`src/rtl/atom_npu_accum.sv`:
```
// atom_npu_accum: sums VEC_LEN signed 4-bit core results into one saturating
// dot-product value, applies optional ReLU, and offers the result on a
// valid/ready port. The upstream core cannot be stalled, so inputs that arrive
// while a finished result is still waiting are discarded and flagged.
//
// Output handshake: out_valid/out_data form a standard valid/ready source.
// Once out_valid is high, out_data is held stable and out_valid stays high
// until a cycle with out_valid && out_ready (the transfer cycle); only clear
// or reset may withdraw it. in_valid has no ready: it is a one-cycle strobe.
module atom_npu_accum #(
  parameter int VEC_LEN = 4,
  parameter int ACC_W   = 8
) (
  input  logic             clk,
  input  logic             rst_n,
  input  logic             clear,
  input  logic             relu_en,
  input  logic             in_valid,
  input  logic [3:0]       in_data,
  output logic             out_valid,
  input  logic             out_ready,
  output logic [ACC_W-1:0] out_data,
  output logic [3:0]       count,
  output logic             sat,
  output logic             drop,
  output logic             state_dbg
);

  typedef enum logic {
    ST_ACC  = 1'b0,
    ST_HOLD = 1'b1
  } state_t;

  localparam logic [3:0] LAST_IDX = 4'(VEC_LEN - 1);

  localparam logic signed [ACC_W-1:0] ACC_MAX = {1'b0, {(ACC_W-1){1'b1}}};
  localparam logic signed [ACC_W-1:0] ACC_MIN = {1'b1, {(ACC_W-1){1'b0}}};

  state_t           state_q, state_d;
  logic [ACC_W-1:0] acc_q, acc_d;
  logic [3:0]       count_q, count_d;
  logic             out_valid_q, out_valid_d;
  logic [ACC_W-1:0] out_data_q, out_data_d;
  logic             sat_q, sat_d;
  logic             drop_q, drop_d;

  // Sign-extended input and the saturating sum of acc + input.
  logic [ACC_W-1:0] in_sext;
  logic [ACC_W:0]   wide_sum;
  logic             sum_ovf;
  logic [ACC_W-1:0] sat_sum;
  logic [ACC_W-1:0] relu_sum;
  logic             handshake;

  // Widen by one bit so overflow shows up as a mismatch of the top two bits.
  always_comb begin
    in_sext   = {{(ACC_W-4){in_data[3]}}, in_data};
    wide_sum  = {acc_q[ACC_W-1], acc_q} + {in_sext[ACC_W-1], in_sext};
    sum_ovf   = wide_sum[ACC_W] ^ wide_sum[ACC_W-1];
    sat_sum   = wide_sum[ACC_W-1:0];
    if (sum_ovf) begin
      sat_sum = wide_sum[ACC_W] ? ACC_MIN : ACC_MAX;
    end
    relu_sum  = (relu_en && sat_sum[ACC_W-1]) ? '0 : sat_sum;
    handshake = out_valid_q && out_ready;
  end

  // Next-state and register-update decisions; clear overrides everything.
  always_comb begin
    state_d     = state_q;
    acc_d       = acc_q;
    count_d     = count_q;
    out_valid_d = out_valid_q;
    out_data_d  = out_data_q;
    sat_d       = sat_q;
    drop_d      = drop_q;

    if (clear) begin
      state_d     = ST_ACC;
      acc_d       = '0;
      count_d     = '0;
      out_valid_d = 1'b0;
      out_data_d  = '0;
      sat_d       = 1'b0;
      drop_d      = 1'b0;
    end else begin
      unique case (state_q)
        ST_ACC: begin
          if (in_valid) begin
            if (sum_ovf) begin
              sat_d = 1'b1;
            end
            if (count_q == LAST_IDX) begin
              // Last element: publish the result and restart the accumulator.
              out_data_d  = relu_sum;
              out_valid_d = 1'b1;
              acc_d       = '0;
              count_d     = '0;
              state_d     = ST_HOLD;
            end else begin
              acc_d   = sat_sum;
              count_d = count_q + 4'd1;
            end
          end
        end
        ST_HOLD: begin
          if (handshake) begin
            out_valid_d = 1'b0;
            state_d     = ST_ACC;
            // An input landing on the transfer cycle starts the next vector.
            if (in_valid) begin
              acc_d   = in_sext;
              count_d = 4'd1;
            end
          end else if (in_valid) begin
            drop_d = 1'b1;
          end
        end
        default: begin
          state_d = ST_ACC;
        end
      endcase
    end
  end

  // State and datapath registers with asynchronous active-low reset.
  always_ff @(posedge clk or negedge rst_n) begin
    if (!rst_n) begin
      state_q     <= ST_ACC;
      acc_q       <= '0;
      count_q     <= '0;
      out_valid_q <= 1'b0;
      out_data_q  <= '0;
      sat_q       <= 1'b0;
      drop_q      <= 1'b0;
    end else begin
      state_q     <= state_d;
      acc_q       <= acc_d;
      count_q     <= count_d;
      out_valid_q <= out_valid_d;
      out_data_q  <= out_data_d;
      sat_q       <= sat_d;
      drop_q      <= drop_d;
    end
  end

  assign out_valid = out_valid_q;
  assign out_data  = out_data_q;
  assign count     = count_q;
  assign sat       = sat_q;
  assign drop      = drop_q;
  assign state_dbg = state_q;

endmodule

```
`config.mk`:
```
export PLATFORM = asap7
export DESIGN_NAME = atom_npu_accum
export DESIGN_NICKNAME = d
export VERILOG_FILES = /design/src/rtl/atom_npu_accum.sv
export SDC_FILE = /design/constraint.sdc
export NUM_CORES = 1
export LEC_CHECK = 0
export CAP_MARGIN = 10
export CORE_ASPECT_RATIO = 0.6
export CORE_MARGIN = 2
export CORE_UTILIZATION = 55
export CORNER = BC
export CTS_CLUSTER_SIZE = 14
export DETAILED_ROUTE_END_ITERATION = 8
export DONT_BUFFER_PORTS = 1
export PLACE_DENSITY = 0.71
export RECOVER_POWER = 100
export SLEW_MARGIN = 20
export SYNTH_ARGS = -nofsm -noshare
export SYNTH_HDL_FRONTEND = slang
export SYNTH_SLANG_ARGS = --single-unit
```
`constraint.sdc`:
```
# times in ps, capacitances in fF
create_clock -name clk -period 495 [get_ports clk]
set_clock_uncertainty 10 [all_clocks]
set_input_delay 24.75 -clock clk [delete_from_list [all_inputs] [get_ports clk]]
set_output_delay 24.75 -clock clk [all_outputs]
set_load 0.5 [all_outputs]
```
==> impl_metrics.yaml, run 1 <==
clocking:
  cts_resized: 0
  cts_tree: "done"
  cts_made_buffers: 3
  cts_max_level: 1
  clkSlewWorstSetupHoldPaths_ps: 33
  ctsLongestPathBuffers: 2
  clock_sinks: 24
  cts_hold_buf: 15
  cts-root-buf: "BUFx2"
  clk_latency_ps: 37
  postCtsSetupRepairBufs: 0
detailed_routing:
  drt-wirelength-per-cell_um: 2.020
  post-route-drc-count: 0
  routed_wl_um: 495
  drtAntennaViolNets: 0
  vias: 1773
  vias_per_cell: 7.237
  drt_iter0_drc: 46
  drt_first_pass_iters: 3
logic_synthesis:
  synth_common_cells: "DFFASRHQNx1 (24), INVx1 (24), AO21x1 (21)"
  synth-seq-cells: 24
  ys_types: 35
  synthTopCellsByArea: "DFFASRHQNx1 (38%), AO21x1 (7.6%), OAI22x1 (4.8%)"
  yosysTopAreaCellShare: 0.3780
  ys.flop_type: "DFFASRHQNx1"
  yosys.area.top_type: "DFFASRHQNx1"
  synth_warnings: 1
  synthArstFlopShare: 1.000
  ys_seq_area_frac: 0.3780
  syn_area_sq_um: 24.07
  syn-instance-count: 176
  synth_area_per_cell_sq_um: 0.1368
sta:
  tns_ps: 0
  fin_crit_sh: 0.8037
  worst_slack_ps: 97.18
  slew-limit-headroom: 0.7357
  setup_violations: 0
  worst_pin_slew_ps: 84.56
  rsz0062_at_grt: "false"
  hold_viol_final: 0
  maxSlewViolCount: 0
  timing.fmax_ghz: 2.514
  fin_crit_ps: 397.8
global_route:
  grt_remaining_overflow: 0
  grt.total_usage: 0.05228
  grt_max_degree: 25
  grt_pass1_wl_um: 801
  first_global_vias: 1520
floorplanning:
  core_area_sq_um: 41.20
  io_pins: 26
  fp.dieW_um: 12.54
  die_h_um: 9.124
  rows: 18
  die_area_sq_um: 114.4
  initial_core_util: 0.5842
power_and_ir_drop:
  switching_share: 0.4424
  switchingPower_uw: 125.2
  intPower_uw: 157.8
  seqPwrFrac: 0.321
  p_per_area_nw_per_um2: 10640
  ir_drop_mv: 2.982
  clockPowerShare: 0.116
  p_comb_frac: 0.562
  power_leakage_nw: 12.32
placed_design:
  io_buffers: 0
  dp_hpwl_um: 376.9
  gp_congestion: 0.5594
  dp_slack_ps: 102.9
worst_setup_path:
  criticalPathCategory: "reg2reg"
  arrival_ps: 412
  crit_fanout: 12
  crit_path_start_kind: "flop"
  worst_setup_path_end_kind: "flop"
  required_ps: 509
layout:
  syn_to_final_growth_pct: 10.48
  nNetsFinal: 222
  diodes: 0
  drive_above_1_share: 0.2632
  multiInputGateArea_sq_um: 12.70
  regArea_sq_um: 9.098
  n_fill_cell: 207
hold_path:
  hold_path_class: "in2reg"
run_status:
  status: "complete, no violations"
run:
  drv_cap: 0
[cells in the final DEF, fill, tap and decap left out]
master,netlist,layout
INVx2,5,3
AO31x2,1,1
OA22x2,1,1
TIEHIx1,1,24
XOR2x2,3,3
OR4x1,2,2
DFFASRHQNx1,24,24
OAI22x1,8,8
OAI21x1,5,5
BUFx2,5,18
AO32x1,1,1
AOI22x1,3,3
XOR2x1,1,1
AOI21x1,8,8
OR3x1,3,3
MAJx2,1,1
AND3x1,4,4
OR2x2,2,2
INVx3,0,1
OR5x1,1,1
AO21x1,21,21
FAx1,2,2
NOR3x1,1,1
OA21x2,9,9
AO22x1,1,1
OA211x2,6,6
NAND2x1,7,8
XNOR2x2,4,4
INVx1,24,26
AND2x2,6,6
AND4x1,6,6
NOR2x1,4,4
AOI221x1,1,1
[worst max-delay path, cell delays in order, from the launching register on]
cell	delay, ps
DFFASRHQNx1	57
INVx1	20
OA22x2	21
AOI22x1	15
OR4x1	29
AO21x1	17
OAI21x1	8
FAx1	62
OR2x2	41
OA211x2	33
OA21x2	13
OR4x1	29
OA21x2	20
AOI21x1	8
[stage by stage]
stage               instance area [sq um]  power (mW)    util  hold slack [ps]  instances
floorplan                           25.08      0.2390       -           -2.154        199
finish                              26.59      0.2829  0.6454            2.693        245
global placement                    25.30      0.2440  0.6139           -1.503        226
global route                        26.59      0.2938  0.6454           0.7777        245
CTS                                 26.68      0.2835  0.6476           0.7881        245
detailed placement                  25.30      0.2454  0.6139           -1.482        226
[power by group through the flow]
stage / logic [mW] / registers (mW) / clock network (mW)
global route: 0.167 / 0.0922 / 0.0350
CTS: 0.159 / 0.0908 / 0.0336
detailed placement: 0.153 / 0.0924 / 0
global placement: 0.152 / 0.0920 / 0
floorplan: 0.156 / 0.0833 / 0
finish: 0.159 / 0.0909 / 0.0329
[layout make-up]
class	count	area share
Clock buffer	3	0.008224
Timing Repair Buffer	15	0.04112
Tap cell	36	0.03947
Tie cell	24	0.03947
Inverter	29	0.04934
Clock inverter	1	0.002741
Multi-Input combinational cell	113	0.4775
Sequential cell	24	0.3421
[per-layer routing]
metal | wire (um) | up-vias | global-route usage
M1 | - | 641 | -
M2 | 201 | 949 | 0.1415
M3 | 206 | 167 | 0.08722
M4 | 72 | 16 | 0.01859
M5 | 14 | 0 | 0.008442
M6 | 0 | 0 | 0
M7 | 0 | - | 0
[logic make-up (layout without fill, tap and decap cells)]
group | Yosys count | after routing | synth area share
fa+ha+maj | 3 | 3 | 0.02241
other cells | 1 | 24 | 0.001817
compound gates | 65 | 65 | 0.3077
simple gates | 37 | 37 | 0.1460
flops | 24 | 24 | 0.3780
buf+inv | 38 | 48 | 0.09025
xor+xnor | 8 | 8 | 0.05391
[path summary, 6_finish.rpt]
path	cells past startpoint	start	endpoint	slack, ps
max	13	acc_q[2]$_DFFE_PN0P_	acc_q[4]$_DFFE_PN0P_	97
min	3	in_data[0]	out_data[0]$_DFFE_PN0P_	3
max reg2reg	13	acc_q[2]$_DFFE_PN0P_	acc_q[4]$_DFFE_PN0P_	97
min reg2reg	1	out_data[7]$_DFFE_PN0P_	out_data[7]$_DFFE_PN0P_	28
max in group asynchronous	3	rst_n	count[1]$_DFFE_PN0P_	449
min in group asynchronous	3	rst_n	drop$_DFFE_PN0P_	6
[flip-flops by register name, indices dropped and copies added (netlist names)]
register / cells
sat: 1
count: 4
out_valid: 1
state_dbg: 1
drop: 1
acc_q: 8
out_data: 8
Power figures use the tool's default switching activity.
==> run 2: changes to the inputs <==
- clock period: 495 -> 410 ps (I/O delays scaled with it)
==> run 2 against run 1 <==
Effect of this change: wire length grew 0.61%; total power up 22%; via count increased by 0.68%; largest power group unchanged; register-to-register slack got worse by 85 ps; non-clock buffer count rose by 6.
==> impl_metrics.yaml, run 2 (synthesis gave the netlist of run 1 again) <==
floorplanning:
  die_h_um: 9.124
  rows: 18
  io_pins: 26
  core_area_sq_um: 41.20
  fp.dieW_um: 12.54
  die_area_sq_um: 114.4
  initial_core_util: 0.5842
detailed_routing:
  drt_first_pass_iters: 2
  routed_wl_um: 498
  drt_iter0_drc: 35
  post-route-drc-count: 0
  drtAntennaViolNets: 0
  vias_per_cell: 7.112
  vias: 1785
  drt-wirelength-per-cell_um: 1.984
power_and_ir_drop:
  total_power_uw: 344.0
  ir_drop_mv: 3.679
  p_per_area_nw_per_um2: 12730
  power_leakage_nw: 12.64
sta:
  slew-limit-headroom: 0.7316
  fin_crit_sh: 0.9700
  hold_viol_final: 0
  maxSlewViolCount: 0
  worst_pin_slew_ps: 85.89
  tns_ps: 0
  timing.fmax_ghz: 2.514
  worst_slack_ps: 12.29
  setup_violations: 0
  rsz0062_at_grt: "false"
  fin_crit_ps: 397.7
  timing.hold.ws_ps: 0.08969
worst_setup_path:
  required_ps: 425
  worst_setup_path_end_kind: "flop"
  cp_cell_sequence: "INVx1 > OA22x2 > AOI22x1 > OR4x1 > AO21x1 > OAI21x1 > FAx1 > OR2x2 > OA211x2 > OA21x2 > OR4x1 > OA21x2 > AOI21x1"
  slowest_stage: "FAx1"
  arrival_ps: 413
  cp_num_buf_inv: 1
  crit_path_start_kind: "flop"
  crit_fanout: 12
  criticalPathCategory: "reg2reg"
  crit_family: "compound AO/OA/AOI/OAI gates"
  worst_path_largest_cell_delay_ps: 61
layout:
  n_fill_cell: 226
  drive_above_1_share: 0.2837
  diodes: 0
  final_cells: 251
  nNetsFinal: 228
  syn_to_final_growth_pct: 12.29
  layout_common_cells: "INVx1 (26), DFFASRHQNx1 (24), TIEHIx1 (24), BUFx2 (24), AO21x1 (21)"
  final_common_cell: "INVx1"
  post-route-cell-area_sq_um: 27.03
  post-route-util: 0.6561
hold_path:
  hold_path_class: "in2reg"
clocking:
  clk_latency_ps: 38
  cts_tree: "done"
  cts_resized: 0
  cts-root-buf: "BUFx2"
  ctsLongestPathBuffers: 2
  cts_made_buffers: 3
  cts_max_level: 1
  clkSlewWorstSetupHoldPaths_ps: 32
  clock_sinks: 24
placed_design:
  placed_cells_incl_taps: 226
  dp_hpwl_um: 373.2
  gp_congestion: 0.5578
  io_buffers: 0
  place_area_sq_um: 25.30
  dp_slack_ps: 18.36
global_route:
  first_global_vias: 1486
  grt_max_degree: 25
  grt_remaining_overflow: 0
  grt_pass1_wl_um: 770
  grt.total_usage: 0.05113
run_status:
  status: "complete, no violations"
run:
  drv_cap: 0
run 2: changes by cell type in the layout (fill, tap and decap cells not counted):
cell / previous run / this run
BUFx2: 18 / 24
run 2: power breakdown:
| group | internal, mW | switching, mW | total (mW) | leakage, nW |
|---|---|---|---|---|
| registers | 0.0832 | 0.0267 | 0.110 | 2.54 |
| logic | 0.0967 | 0.0967 | 0.193 | 9.92 |
| clock network | 0.0115 | 0.0292 | 0.0408 | 0.179 |
| total | 0.191 | 0.153 | 0.344 | 12.6 |
run 2: worst paths after layout:
path                                          from                       to  slack, ps  depth (start not counted)
max                           acc_q[2]$_DFFE_PN0P_     acc_q[4]$_DFFE_PN0P_         12                         13
min                                          clear     acc_q[1]$_DFFE_PN0P_       0.09                          3
max reg2reg                   acc_q[2]$_DFFE_PN0P_     acc_q[4]$_DFFE_PN0P_         12                         13
min reg2reg                out_data[2]$_DFFE_PN0P_  out_data[2]$_DFFE_PN0P_         29                          1
max in group asynchronous                    rst_n     acc_q[0]$_DFFE_PN0P_        369                          3
min in group asynchronous                    rst_n  out_data[2]$_DFFE_PN0P_          2                          3
run 2: worst min-delay path: stages:
cell and delay [ps]:
AO21x1 17, OA211x2 20, AOI21x1 6
run 2: routing by layer:
metal	GRT usage	share of wire	vias up	wire, um
M1	-	-	654	-
M2	0.1354	0.42	958	207
M3	0.08303	0.42	150	209
M4	0.01893	0.13	23	64
M5	0.01372	0.034	0	17
M6	0	0	0	0
M7	0	0	-	0
run 2: area by class of cell:
class	instances	area, sq um	share of cell area
Timing Repair Buffer	21	1.531	0.05663
Tie cell	24	1.050	0.03883
Inverter	29	1.312	0.04854
Clock buffer	3	0.2187	0.008091
Sequential cell	24	9.098	0.3366
Multi-Input combinational cell	113	12.70	0.4698
Clock inverter	1	0.07290	0.002697
Tap cell	36	1.050	0.03883
run 2: timing repair:
item / CTS / global route
setup buffers: 0 / 0
hold endpoints to repair: 45 / 1
hold buffers: 20 / 1
==> run 3: changes to the inputs <==
- CTS_BUF_LIST: not set -> BUFx8_ASAP7_75t_R
- CTS_CLUSTER_SIZE: 14 -> not set
==> run 3 against run 2 <==
Effect of this change: worst setup slack improved by 3.8 ps; critical path depth did not move; total power rose by 6.6%; clock power rose by 58%; via count fell by 1.6%; maximum frequency rose by 0.96%; first-iteration DRC count rose by 43%; flip-flop and latch count did not move; clock-buffer cell count did not move; sequential share of layout area rose by 0.26 points; largest cell class unchanged; worst hold slack improved by 1.4 ps.
==> impl_metrics.yaml, run 3 (synthesis gave the netlist of run 1 again) <==
global_route:
  grt_pass1_wl_um: 768
  first_global_vias: 1456
  grt.total_usage: 0.05077
  grt_remaining_overflow: 0
  grt_max_degree: 25
hold_path:
  holdCritStartpoint: "in_valid"
  hold_path_class: "in2reg"
  hold_depth: 2
sta:
  tns_ps: 0
  rsz0062_at_grt: "false"
  worst_pin_slew_ps: 86.88
  fin_crit_sh: 0.9608
  maxSlewViolCount: 0
  setup_violations: 0
  hold_viol_final: 0
  fin_crit_ps: 393.9
  timing.fmax_ghz: 2.538
  slew-limit-headroom: 0.7285
power_and_ir_drop:
  p_per_area_nw_per_um2: 13670
  ir_drop_mv: 4.809
  power_leakage_nw: 12.60
floorplanning:
  core_area_sq_um: 41.20
  rows: 18
  initial_core_util: 0.5842
  die_h_um: 9.124
  io_pins: 26
  fp.dieW_um: 12.54
  die_area_sq_um: 114.4
placed_design:
  dp_hpwl_um: 373.2
  gp_congestion: 0.5578
  place_area_sq_um: 25.30
  io_buffers: 0
run:
  drv_cap: 0
worst_setup_path:
  worst_path_largest_cell_delay_ps: 61
  worst-path-stages: 13
  reg2reg_from: "acc_q[2]$_DFFE_PN0P_"
  cp_num_buf_inv: 1
  slowest_stage: "FAx1"
  criticalPathCategory: "reg2reg"
  arrival_ps: 406
  rr_worst_depth: 13
  worst_setup_path_end_kind: "flop"
  required_ps: 422
  crit_family: "compound AO/OA/AOI/OAI gates"
  cp_cell_sequence: "INVx1 > OA22x2 > AOI22x1 > OR4x1 > AO21x1 > OAI21x1 > FAx1 > OR2x2 > OA211x2 > OA21x2 > OR4x1 > OA21x2 > AOI21x1"
  crit_path_start_kind: "flop"
  crit_start: "acc_q[2]$_DFFE_PN0P_"
  crit_fanout: 12
layout:
  n_fill_cell: 229
  post-route-cell-area_sq_um: 26.83
  syn_to_final_growth_pct: 11.45
  layout_common_cells: "INVx1 (26), DFFASRHQNx1 (24), TIEHIx1 (24)"
  regArea_sq_um: 9.098
  drive_above_1_share: 0.2596
  diodes: 0
  multiInputGateArea_sq_um: 12.70
  nNetsFinal: 221
  post-route-util: 0.6511
  final_common_cell: "INVx1"
detailed_routing:
  drt-wirelength-per-cell_um: 2.020
  post-route-drc-count: 0
  drt_iter0_drc: 50
  vias_per_cell: 7.197
  drtAntennaViolNets: 0
  drt_first_pass_iters: 2
  vias: 1756
  routed_wl_um: 493
clocking:
  cts_max_level: 1
  clock_sinks: 24
  cts_made_buffers: 3
  clkSlewWorstSetupHoldPaths_ps: 13
  clk_latency_ps: 36
  cts-root-buf: "BUFx8"
  ctsLongestPathBuffers: 2
  cts_tree: "done"
  postCtsSetupRepairBufs: 0
  cts_hold_buf: 14
  cts_resized: 0
run_status:
  status: "complete, no violations"
==> run 3: routing by layer <==
| metal | wire length [um] | GRT usage | vias up |
|---|---|---|---|
| M3 | 211 | 0.08539 | 149 |
| M6 | 0 | 0 | 0 |
| M2 | 210 | 0.1357 | 951 |
| M7 | 0 | 0 | - |
| M1 | - | - | 640 |
| M5 | 11 | 0.009145 | 0 |
| M4 | 61 | 0.01792 | 16 |
==> run 3: layout make-up <==
cell class                 instances  share of cell area
inverter                          29             0.04891
tap                               36             0.03913
sequential                        24              0.3391
clock inverter                     1            0.002717
timing repair buffer              14             0.03804
tie                               24             0.03913
multi-input combinational        113              0.4734
clock buffer                       3             0.01957
==> run 3: worst paths after layout <==
check / endpoint / slack, ps
min reg2reg: out_data[2]$_DFFE_PN0P_ / 29
max: acc_q[4]$_DFFE_PN0P_ / 16
max reg2reg: acc_q[4]$_DFFE_PN0P_ / 16
min: acc_q[3]$_DFFE_PN0P_ / 1
min in group asynchronous: sat$_DFFE_PN0P_ / 7
max in group asynchronous: acc_q[0]$_DFFE_PN0P_ / 366
==> run 3: report_power, final <==
group          leakage (nW)  switching, mW  total, mW  internal, mW
Sequential             2.54         0.0268      0.110        0.0837
Combinational          9.56         0.0960      0.192        0.0956
Clock                 0.506         0.0300     0.0646        0.0346
Total                  12.6          0.153      0.367         0.214
==> run 3: per-stage QoR <==
step	power, mW	hold slack (ps)	setup slack, ps	std cells
after floorplan	0.2885	-6.404	52.64	199
after global placement	0.2944	-5.750	26.79	226
after detailed placement	0.2966	-5.795	18.36	226
after CTS	0.3674	0.6895	16.66	244
after global routing	0.3783	0.7988	7.466	244
final	0.3668	1.478	16.06	244
==> run 3: worst reg2reg max path, delay by kind of cell, from the launching register on <==
family	cells	stage delay (ps)
and+or+nand+nor	3	99
buffers and inverters	1	21
DFF	1	53
AOI/OAI and AO/OA	8	137
adders and majority gates	1	61
